==> config.mk <==
export PLATFORM = asap7
export DESIGN_NAME = if_stage
export DESIGN_NICKNAME = d
export VERILOG_FILES = /design/src/rtl/if_stage.sv
export SDC_FILE = /design/constraint.sdc
export NUM_CORES = 1
export LEC_CHECK = 0
export BUFFER_PORTS_ARGS = -buffer_cell BUFx2_ASAP7_75t_R
export CORE_UTILIZATION = 54
export CORNER = TC
export DETAILED_ROUTE_END_ITERATION = 7
export PLACE_DENSITY = 0.82
export REMOVE_ABC_BUFFERS = 1
export SLEW_MARGIN = 40
export SYNTH_ARGS = -nofsm -noshare
export SYNTH_HDL_FRONTEND = slang
export SYNTH_SLANG_ARGS = --single-unit
==> constraint.sdc <==
# times in ps, capacitances in fF
create_clock -name clk -period 830 [get_ports clk]
set_clock_uncertainty 5 [all_clocks]
set_input_delay 166 -clock clk [delete_from_list [all_inputs] [get_ports clk]]
set_output_delay 166 -clock clk [all_outputs]
set_load 0.5 [all_outputs]
==> src/rtl/if_stage.sv <==
// if_stage: instruction fetch stage with PC register, IF/ID pipeline register,
// branch/jump redirect, load-use stall, and a RUN/HALT state machine.
// Ports: clk/CLR (async active-high reset); Stall, Branch_taken/BranchTarget,
//   JMP/JR/jaddr, Halt are control inputs from ID/EX; IM_addr/IM_data are the
//   combinational instruction-memory interface; IR/PC4_ID/Valid_ID form the
//   IF/ID register; Flush flags a bubble this cycle; Halted and InstrCount
//   report status.
module if_stage #(
  parameter logic [31:0] RESET_PC = 32'h0000_0000
) (
  input  logic        clk,
  input  logic        CLR,
  input  logic        Stall,
  input  logic        Branch_taken,
  input  logic [31:0] BranchTarget,
  input  logic        JMP,
  input  logic        JR,
  input  logic [31:0] jaddr,
  input  logic        Halt,
  output logic [31:0] IM_addr,
  input  logic [31:0] IM_data,
  output logic [31:0] IR,
  output logic [31:0] PC4_ID,
  output logic        Valid_ID,
  output logic        Flush,
  output logic        Halted,
  output logic [31:0] InstrCount
);

  typedef enum logic {RUN, HALT} state_t;

  state_t      state, state_nxt;
  logic [31:0] pc, pc_nxt;
  logic [31:0] pc_plus4;
  logic [31:0] jump_tgt;
  logic        jump_take;
  logic        halt_take;
  logic        bubble;
  logic        load_fetch;

  assign IM_addr  = pc;
  assign pc_plus4 = pc + 32'd4;

  // J/JAL keep the region bits of the jump instruction's own PC+4.
  assign jump_tgt = JR ? jaddr : {PC4_ID[31:28], jaddr[25:0], 2'b00};

  // Jumps and halts act only on a real instruction that is not stalled in ID.
  assign jump_take = (JMP | JR) & Valid_ID & ~Stall;
  assign halt_take = Halt & Valid_ID & ~Stall & ~Branch_taken;

  always_comb begin
    state_nxt  = state;
    pc_nxt     = pc;
    bubble     = 1'b0;
    load_fetch = 1'b0;
    case (state)
      RUN: begin
        if (Branch_taken) begin
          // A resolved branch wins over a stall: the stalled ID instruction
          // is on the wrong path anyway.
          pc_nxt = BranchTarget;
          bubble = 1'b1;
        end else if (halt_take) begin
          state_nxt = HALT;
          bubble    = 1'b1;
        end else if (jump_take) begin
          pc_nxt = jump_tgt;
          bubble = 1'b1;
        end else if (!Stall) begin
          pc_nxt     = pc_plus4;
          load_fetch = 1'b1;
        end
      end
      HALT: begin
        bubble = 1'b1;
      end
      default: begin
        state_nxt = RUN;
      end
    endcase
  end

  assign Flush  = bubble & ~CLR;
  assign Halted = (state == HALT);

  always_ff @(posedge clk or posedge CLR) begin
    if (CLR) begin
      state      <= RUN;
      pc         <= RESET_PC;
      IR         <= 32'h0;
      PC4_ID     <= 32'h0;
      Valid_ID   <= 1'b0;
      InstrCount <= 32'h0;
    end else begin
      state <= state_nxt;
      pc    <= pc_nxt;
      if (bubble) begin
        IR       <= 32'h0;
        PC4_ID   <= 32'h0;
        Valid_ID <= 1'b0;
      end else if (load_fetch) begin
        IR         <= IM_data;
        PC4_ID     <= pc_plus4;
        Valid_ID   <= 1'b1;
        InstrCount <= InstrCount + 32'd1;
      end
    end
  end

endmodule

==> metrics.csv, run 1 <==
stage;metric;value;unit
cells_and_area;Final #Nets;1248;
synthesis;Mapped Cells;804;
timing;relative slew slack;46.9;%
drt;WL M4;363;um
timing;final hold viol count;0;
clock_network;Clock Path Buffers;2;
die;IO Count;234;
clock_network;TritonCTS clock tree;done;
worst_setup_path;WP data required;659;ps
synthesis;Syn Area/Cell;0.138;sq um
timing;hold slack final;52.0;ps
timing;RSZ-0062 raised after global routing;false;
drt;routed length per instance;2.10;um
synthesis;synthesized area;111;sq um
worst_setup_path;CP max stage cell;BUFx2;
die;Die Wd;16.3;um
cells_and_area;share of cells above drive strength 1;40.2;%
die;Die Ht;16.3;um
worst_setup_path;CP Class;primary input to primary output;
worst_setup_path;Worst EP arrival;402;ps
clock_network;cts bufs inserted;17;
placement;PortBufs;233;
placement;dpl hpwl;1950;um
worst_setup_path;CP max FO;40;
global_routing;global-route usage over all layers;12.0;%
drt;routed vias/inst;7.10;
die;DIE AREA;266;sq um
drt;final wirelength;2640;um
worst_setup_path;crit path cell chain;BUFx2 > NOR2x1 > AO31x2 > OR2x2 > AND2x2 > BUFx2;
clock_network;CTS Hold Buffers Added;0;
pwr;Max VDD drop;1.74;mV
synthesis;Synth cell types;29;
synthesis;register area share after synthesis;44.5;%
timing;TNS Setup;0;ps
timing;Final setup viols;0;
clock_network;H-tree depth;4;
drt;wl on M2;915;um
global_routing;grt ovf;0;
clock_network;Worst-path clk slew;16;ps
clock_network;setup bufs post-CTS;0;
cells_and_area;commonest non-fill, non-tap cells in the layout;BUFx2, INVx1, DFFASRHQNx1, TIEHIx1, NAND2x1;
clock_network;worst skew pair latency;85;ps
synthesis;synthesis-stage register bit count;130;
global_routing;largest net degree at the start of global routing;84;
timing;max-slew violations;0;
drt;DR iter-0 viols;208;
synthesis;synth warn;1;
worst_setup_path;CP endpoint kind;primary output;
clock_network;root buffer cell;BUFx4;
drt;ANT nets after route;0;
die;Core Box Area;200;sq um
pwr;Pwr per Cell Area;4900;mW/mm^2
clock_network;CTS resizes;0;
worst_setup_path;Top cell by count, worst path;BUFx2;
drt;DR pass1 iterations;4;
worst_setup_path;peak per-stage delay on the critical path;68;ps
cells_and_area;diode count;0;
drt;routed vias;8954;
global_routing;vias in the first global route;8286;
run;max_cap viols;0;
clock_network;Clock Sinks;130;
global_routing;first-pass GRT wire length;4150;um
timing;fmax;1.75;GHz
worst_setup_path;CP Launch Type;primary input;
synthesis;dominant synthesized flop cell;DFFASRHQNx1;
drt;DRC Markers;0;
cells_and_area;most common cell after layout, fill and taps aside;BUFx2;
worst_hold_path;hold crit path type;register to register;
die;starting density of the core;55.3;%
timing;Final min period;573;ps
placement;GPL Wtd Cong;0.574;
die;FP Rows;52;
cells_and_area;Area Growth Syn to Fin;26.0;%
timing;period utilisation layout;69.0;%
drt;M3 WL;1230;um
status;status;completed;
synthesis;asr flop ratio synth;100;%
timing;Least-Margin Pin Slew;170;ps
pwr;Leak;99.5;nW
## synth_stat cells, drive strengths merged (11+ instances only)
cell	count	area, sq um
AND2	34	2.97
AND3	32	2.80
AO21	50	4.37
AO221	20	2.92
AOI21	11	1.28
BUF	49	3.60
DFFASRHQN	130	49.3
INV	149	6.52
NAND2	63	5.51
NOR2	13	1.14
OA21	20	2.04
OA211	60	7.00
OR2	17	1.49
OR3	34	2.97
OR4	29	2.96
XNOR2	52	8.35
## state kept, by name (all words and copies together) (netlist names)
register and count:
Halted 1, IM_addr 32, IR 32, InstrCount 32, PC4_ID 32, Valid_ID 1
## report_power, final
group	internal, mW	switching, mW	leakage [nW]
registers	0.192	0.0470	20.5
logic	0.135	0.116	71.5
clock network	0.113	0.0804	7.43
## logic make-up after synthesis
family	synth area share [%]
AND/OR/NAND/NOR	19.0
buffers and inverters	9.14
AO/OA/AOI/OAI	19.8
flip-flops	44.5
XOR/XNOR	7.55
other	0.0395
## stage by stage
stage	total power, mW	cell area (sq um)	instances	worst slack [ps]	util (%)
CTS	0.681	139	1260	268	69.3
global placement	0.486	133	1225	269	66.5
finish	0.682	139	1262	257	69.6
global route	0.705	139	1262	251	69.6
detailed placement	0.489	134	1228	267	66.7
floorplan	0.409	113	884	36.4	-
## metal layers
| metal | vias up | part of all wire (%) | global-route usage [%] |
|---|---|---|---|
| M6 | 0 | 0 | 0 |
| M5 | 2 | 4.9 | 3.95 |
| M1 | 3249 | - | - |
| M7 | - | 0 | 0 |
| M4 | 138 | 14 | 4.33 |
| M3 | 757 | 47 | 23.2 |
| M2 | 4808 | 35 | 27.9 |
## critical path: cells and delay by family
family                 cells  cell delay, ps
and+or+nand+nor            3              94
buffers and inverters      2              87
AOI/OAI and AO/OA          1              37
## worst paths after layout
| kind | startpoint | slack, ps | cells past startpoint | end |
|---|---|---|---|---|
| max | Branch_taken | 257 | 6 | Flush |
| min | PC4_ID[24] | 52 | 1 | PC4_ID[24] |
| max reg2reg | Halted | 382 | 6 | InstrCount[24] |
| min reg2reg | PC4_ID[24] | 52 | 1 | PC4_ID[24] |
| max in group asynchronous | CLR | 585 | 3 | IR[23] |
| min in group asynchronous | CLR | 97 | 2 | IR[2] |
## cell type report
class | count | area [sq um]
fill | 1091 | 60.8
multi-input combinational | 475 | 51.2
sequential | 130 | 49.3
timing repair buffer | 242 | 18.4
inverter | 149 | 6.56
tie | 130 | 5.69
clock buffer | 22 | 4.33
tap | 104 | 3.03
clock inverter | 10 | 0.860
No activity file was read; power rests on OpenSTA's default activity.
==> inputs of run 2 (changes only) <==
- ABC_AREA: not set -> 1
- CORE_UTILIZATION: 54 -> 50
- PLACE_DENSITY: 0.82 -> 0.79
- clock period: 830 -> 490 ps (I/O delays scaled with it)
==> metrics.csv, run 2 <==
stage;metric;value;unit;change
global_routing;vias in the first global route;9133;;was 8,286
worst_hold_path;hold path endpoint;IR[29];;was PC4_ID[24]
global_routing;largest net degree at the start of global routing;71;;was 84
synthesis;Synth cell types;33;;was 29
drt;routed length per instance;2.17;um;was 2.10 um
cells_and_area;post-route cell area;155;sq um;was 139 sq um
cells_and_area;Area Growth Syn to Fin;25.2;%;was 26.0%
cells_and_area;share of cells above drive strength 1;34.7;%;was 40.2%
worst_hold_path;hold crit path type;primary input to register;;was register to register
drt;final wirelength;3090;um;was 2640 um
drt;wl on M2;1100;um;was 915 um
cells_and_area;Layout fillers;1317;;was 1,091
placement;PortBufs;233;;unchanged
die;DIE AREA;315;sq um;was 266 sq um
timing;Final setup viols;0;;unchanged
worst_setup_path;CP Class;register to primary output;;was primary input to primary output
die;IO Count;234;;unchanged
placement;dpl hpwl;2350;um;was 1950 um
worst_hold_path;hold path start;IM_data[29];;was PC4_ID[24]
drt;WL M4;389;um;was 363 um
synthesis;Syn Area/Cell;0.132;sq um;was 0.138 sq um
worst_setup_path;CP Launch Type;register;;was primary input
timing;fmax;2.31;GHz;
drt;DR iter-0 viols;192;;was 208
clock_network;setup bufs post-CTS;0;;unchanged
synthesis;asr flop ratio synth;100;%;unchanged
pwr;Leak;130;nW;was 99.5 nW
synthesis;top area cells in the synthesized netlist;DFFASRHQNx1, NOR2x1, NAND2x1;;was DFFASRHQNx1, XNOR2x2, OA211x2
drt;routed vias;9773;;was 8,954
placement;area post-placement;148;sq um;was 134 sq um
global_routing;global-route usage over all layers;11.8;%;was 12.0%
synthesis;synthesized area;124;sq um;was 111 sq um
clock_network;Clock Sinks;130;;unchanged
drt;M3 WL;1500;um;was 1230 um
worst_setup_path;WP data required;387;ps;was 659 ps
drt;DR pass1 iterations;3;;was 4
worst_hold_path;WHS Path Cells;2;;was 1
worst_setup_path;reg2reg start;Valid_ID;;was Halted
cells_and_area;commonest non-fill, non-tap cells in the layout;BUFx2, INVx1, DFFASRHQNx1, TIEHIx1, NOR2x1;;was BUFx2, INVx1, DFFASRHQNx1, TIEHIx1, NAND2x1
die;Die Wd;17.8;um;was 16.3 um
worst_setup_path;CP max FO;20;;was 40
cells_and_area;most common cell after layout, fill and taps aside;BUFx2;;unchanged
synthesis;synth warn;1;;unchanged
worst_setup_path;worst reg2reg path depth;10;;was 6
clock_network;root buffer cell;BUFx4;;unchanged
clock_network;CTS Hold Buffers Added;0;;unchanged
synthesis;Mapped Cells;937;;was 804
drt;ANT nets after route;0;;unchanged
timing;final hold viol count;0;;unchanged
cells_and_area;diode count;0;;unchanged
synthesis;synthesis-stage register bit count;130;;unchanged
clock_network;CTS resizes;0;;unchanged
global_routing;grt ovf;0;;unchanged
timing;max-slew violations;0;;unchanged
clock_network;Clock Path Buffers;2;;unchanged
timing;relative slew slack;57.8;%;was 46.9%
die;starting density of the core;50.4;%;was 55.3%
die;Core Box Area;246;sq um;was 200 sq um
pwr;Pwr per Cell Area;3660;mW/mm^2;was 4900 mW/mm^2
timing;hold slack final;24.5;ps;was 52.0 ps
clock_network;TritonCTS clock tree;done;;unchanged
worst_setup_path;CP endpoint kind;primary output;;unchanged
worst_setup_path;Reg2Reg Capture Point;InstrCount[21];;was InstrCount[24]
global_routing;first-pass GRT wire length;4750;um;was 4150 um
die;FP Rows;58;;was 52
synthesis;Yosys top cell area share;39.7;%;was 44.5%
timing;period utilisation layout;88.2;%;
drt;routed vias/inst;6.87;;was 7.10
synthesis;Synth area leader;DFFASRHQNx1;;unchanged
cells_and_area;Final #Nets;1396;;was 1,248
clock_network;H-tree depth;4;;unchanged
drt;DRC Markers;0;;unchanged
worst_setup_path;Worst EP arrival;329;ps;was 402 ps
placement;GPL Wtd Cong;0.582;;was 0.574
timing;RSZ-0062 raised after global routing;false;;unchanged
placement;placed cell count;1386;;was 1,228
clock_network;cts bufs inserted;17;;unchanged
synthesis;dominant synthesized flop cell;DFFASRHQNx1;;unchanged
clock_network;worst skew pair latency;86;ps;was 85 ps
synthesis;register area share after synthesis;39.7;%;was 44.5%
synthesis;most instantiated cells after synthesis;INVx1, DFFASRHQNx1, NOR2x1;;was INVx1, DFFASRHQNx1, NAND2x1
die;Die Ht;17.8;um;was 16.3 um
timing;Final min period;432;ps;
clock_network;Worst-path clk slew;19;ps;was 16 ps
timing;Least-Margin Pin Slew;135;ps;was 170 ps
cells_and_area;Finished Layout Cells;1422;;was 1,262
pwr;Max VDD drop;1.95;mV;was 1.74 mV
worst_setup_path;R2R Setup Slk;108;ps;was 382 ps
synthesis;count leader, synth;INVx1;;unchanged
run;max_cap viols;0;;unchanged
status;status;completed;;unchanged
==> run 2: changes by cell type after synthesis, sizes merged, moves of 22 or more <==
cell	change
OAI21	+40
AO21	+22
XOR2	+42
OA211	-57
NAND2	+38
AOI21	+27
NOR2	+92
OR4	-26
AND2	+27
AO22	+62
OR3	-34
XNOR2	-52
==> run 2: final cells by class <==
| cell class | count | area (sq um) | share of cell area [%] |
|---|---|---|---|
| Clock buffer | 17 | 3.37 | 2.17 |
| Clock inverter | 15 | 2.76 | 1.77 |
| Inverter | 161 | 7.14 | 4.60 |
| Multi-Input combinational cell | 601 | 64.0 | 41.2 |
| Sequential cell | 130 | 49.3 | 31.7 |
| Tap cell | 116 | 3.38 | 2.18 |
| Tie cell | 130 | 5.69 | 3.66 |
| Timing Repair Buffer | 252 | 19.7 | 12.7 |
==> run 2: stage by stage <==
step	setup TNS [ps]	worst slack [ps]	power, mW	util (%)
finish	0	57.7	0.569	63.1
global route	0	43.8	0.583	63.1
CTS	0	56.0	0.568	62.7
detailed placement	0	78.6	0.243	60.2
global placement	0	83.4	0.243	60.2
floorplan	-978	-53.1	0.220	-
==> run 2: logic make-up (layout without fill, tap and decap cells) <==
logic type	count (synthesis)	count (layout)	synth area share [%]
simple gates	304	304	22.5
flops	130	130	39.7
other cells	1	130	0.0353
buf+inv	205	445	8.64
compound gates	255	255	23.6
xor+xnor	42	42	5.44
==> run 2: critical path: stages, from the launching register on <==
cell	delay (ps)
DFFASRHQNx1	65
INVx3	17
OAI21x1	17
NOR2x2	41
NOR2x1	37
AND2x4	32
NOR2x1	13
BUFx2	20
==> run 2: report_power, final <==
group / switching (mW) / internal, mW
combinational: 0.0313 / 0.0234
sequential: 0 / 0.186
clock: 0.164 / 0.164
==> run 2: worst max-delay path by stage <==
| stage | startpoint | cells after the start | end | slack, ps |
|---|---|---|---|---|
| after floorplan | Branch_taken | 5 | InstrCount[5] | -53 |
| after global placement | JR | 10 | InstrCount[23] | 83 |
| after detailed placement | JR | 10 | InstrCount[21] | 79 |
| after CTS | Valid_ID | 7 | Flush | 56 |
| after global routing | Valid_ID | 7 | Flush | 44 |
| final | Valid_ID | 7 | Flush | 58 |
==> run 2: metal layers <==
| layer | GRT usage [%] | vias to the layer above | share of wire (%) |
|---|---|---|---|
| M7 | 0 | - | 0 |
| M6 | 0 | 0 | 0 |
| M5 | 2.73 | 0 | 3.1 |
| M4 | 3.91 | 126 | 13 |
| M3 | 23.8 | 739 | 49 |
| M2 | 27.2 | 5327 | 36 |
| M1 | - | 3581 | - |
==> inputs of run 3 (changes only) <==
- BUFFER_PORTS_ARGS: -buffer_cell BUFx2_ASAP7_75t_R -> not set
- CORE_UTILIZATION: 50 -> 55
- DONT_BUFFER_PORTS: not set -> 1
- GPL_TIMING_DRIVEN: not set -> 0
- PLACE_DENSITY: 0.79 -> not set
- PLACE_DENSITY_LB_ADDON: not set -> 0.1
==> metrics.csv, run 3 (synthesis results as in run 2) <==
stage;metric;value;unit;change
die;DIE AREA;290;sq um;was 315 sq um
drt;DRC Markers;0;;unchanged
pwr;Max VDD drop;2.03;mV;was 1.95 mV
timing;period utilisation layout;94.8;%;was 88.2%
clock_network;worst skew pair latency;86;ps;about the same
worst_hold_path;hold crit path type;primary input to register;;unchanged
drt;final wirelength;2870;um;was 3090 um
global_routing;global-route usage over all layers;12.1;%;was 11.8%
die;starting density of the core;55.9;%;was 50.4%
clock_network;root buffer cell;BUFx4;;unchanged
clock_network;cts bufs inserted;17;;unchanged
global_routing;largest net degree at the start of global routing;77;;was 71
worst_setup_path;CP max FO;76;;was 20
placement;placed cell count;1153;;was 1,386
placement;GPL Wtd Cong;0.568;;was 0.582
timing;final hold viol count;0;;unchanged
drt;wl on M2;965;um;was 1100 um
pwr;Leak;108;nW;was 130 nW
cells_and_area;post-route cell area;140;sq um;was 155 sq um
worst_setup_path;crit path cell chain;INVx3 > OAI21x1 > NOR2x2 > NOR2x1 > AND2x4 > NAND2x2 > INVx6 > NAND2x1 > XOR2x1;;was INVx3 > OAI21x1 > NOR2x2 > NOR2x1 > AND2x4 > NOR2x1 > BUFx2
die;Die Wd;17.0;um;was 17.8 um
worst_setup_path;WP data required;549;ps;was 387 ps
global_routing;first-pass GRT wire length;4370;um;was 4750 um
drt;ANT nets after route;0;;unchanged
drt;routed vias;8585;;was 9,773
clock_network;Worst-path clk slew;18;ps;was 19 ps
clock_network;H-tree depth;4;;unchanged
drt;DR pass1 iterations;4;;was 3
die;Die Ht;17.0;um;was 17.8 um
global_routing;vias in the first global route;8023;;was 9,133
drt;routed length per instance;2.42;um;was 2.17 um
cells_and_area;most common cell after layout, fill and taps aside;INVx1;;was BUFx2
die;IO Count;234;;unchanged
timing;fmax;2.15;GHz;was 2.31 GHz
clock_network;TritonCTS clock tree;done;;unchanged
cells_and_area;Finished Layout Cells;1186;;was 1,422
cells_and_area;fin util;62.8;%;was 63.1%
timing;Final setup viols;0;;unchanged
timing;relative slew slack;45.2;%;was 57.8%
worst_setup_path;peak per-stage delay on the critical path;64;ps;was 65 ps
timing;max-slew violations;0;;unchanged
drt;routed vias/inst;7.24;;was 6.87
global_routing;grt ovf;0;;unchanged
die;FP Rows;55;;was 58
pwr;Pwr per Cell Area;3930;mW/mm^2;was 3660 mW/mm^2
placement;PortBufs;0;;was 233
clock_network;setup bufs post-CTS;0;;unchanged
timing;RSZ-0062 raised after global routing;false;;unchanged
cells_and_area;Final #Nets;1166;;was 1,396
status;status;completed;;unchanged
die;Core Box Area;222;sq um;was 246 sq um
worst_setup_path;CP max stage cell;DFFASRHQNx1;;unchanged
drt;M3 WL;1370;um;was 1500 um
drt;DR iter-0 viols;151;;was 192
worst_setup_path;CP Launch Type;register;;unchanged
worst_setup_path;Worst EP arrival;523;ps;was 329 ps
worst_setup_path;R2R Setup Slk;25;ps;was 108 ps
pwr;Pwr Total;0.549;mW;was 0.569 mW
cells_and_area;share of cells above drive strength 1;20.9;%;was 34.7%
run;max_cap viols;0;;unchanged
cells_and_area;Layout fillers;1295;;was 1,317
clock_network;Clock Path Buffers;2;;unchanged
drt;WL M4;340;um;was 389 um
timing;Least-Margin Pin Slew;175;ps;was 135 ps
placement;dpl hpwl;2210;um;was 2350 um
worst_setup_path;CP Class;register to register;;was register to primary output
worst_setup_path;CP endpoint kind;register;;was primary output
cells_and_area;commonest non-fill, non-tap cells in the layout;INVx1, DFFASRHQNx1, TIEHIx1, NOR2x1, NAND2x1;;was BUFx2, INVx1, DFFASRHQNx1, TIEHIx1, NOR2x1
timing;Final min period;465;ps;was 432 ps
clock_network;Clock Sinks;130;;unchanged
cells_and_area;Area Growth Syn to Fin;12.5;%;was 25.2%
placement;area post-placement;133;sq um;was 148 sq um
cells_and_area;diode count;0;;unchanged
==> run 3: where the power goes <==
group,leakage (nW),internal (mW),switching [mW]
logic,81.5,0.0143,0.0226
registers,19.7,0.186,0
clock network,7.24,0.164,0.162
total,108,0.364,0.185
==> run 3: cell type report <==
class	count	area, sq um	area share, %
tie	130	5.69	4.07
sequential	130	49.3	35.3
multi-input combinational	601	64.0	45.9
clock buffer	17	3.37	2.41
timing repair buffer	22	4.01	2.87
tap	110	3.21	2.30
clock inverter	15	2.77	1.98
inverter	161	7.25	5.19
==> run 3: layer usage <==
layer  vias up  global-route usage, %
M4         171                   5.37
M1        3121                      -
M7           -                      0
M5           2                   4.06
M3         578                   24.4
M6           0                      0
M2        4713                   25.8
==> run 3: through the flow <==
| stage | hold WS (ps) | TNS (ps) | worst slack, ps |
|---|---|---|---|
| finish | 7.86 | 0 | 25.5 |
| global route | 2.22 | 0 | 0.101 |
| CTS | 6.38 | 0 | 7.84 |
| detailed placement | 53.3 | -16.9 | -12.4 |
| global placement | 53.1 | -19586 | -196 |
| floorplan | 50.9 | -978 | -53.1 |
==> run 3: worst paths after layout <==
| path | start | to | depth (start not counted) |
|---|---|---|---|
| max in group asynchronous | CLR | PC4_ID[20] | 4 |
| setup reg to reg | Valid_ID | InstrCount[7] | 9 |
| hold reg to reg | PC4_ID[10] | PC4_ID[10] | 1 |
| hold / removal | IM_data[0] | IR[0] | 1 |
| setup / recovery | Valid_ID | InstrCount[7] | 9 |
| min in group asynchronous | CLR | IM_addr[8] | 2 |
==> run 3: worst max-delay path, delay by kind of cell, from the launching register on <==
family | cells | cell delay [ps]
AND/OR/NAND/NOR | 5 | 233
flip-flops | 1 | 64
buffers and inverters | 2 | 78
XOR/XNOR | 1 | 27
AO/OA/AOI/OAI | 1 | 17
==> run 3: repair_timing <==
item / 4_1_cts / 5_1_grt
hold buffers: 1 / 0
hold endpoints to repair: 13 / 0
gates resized for setup: 0 / 2
endpoints found under the setup margin: 0 / 2
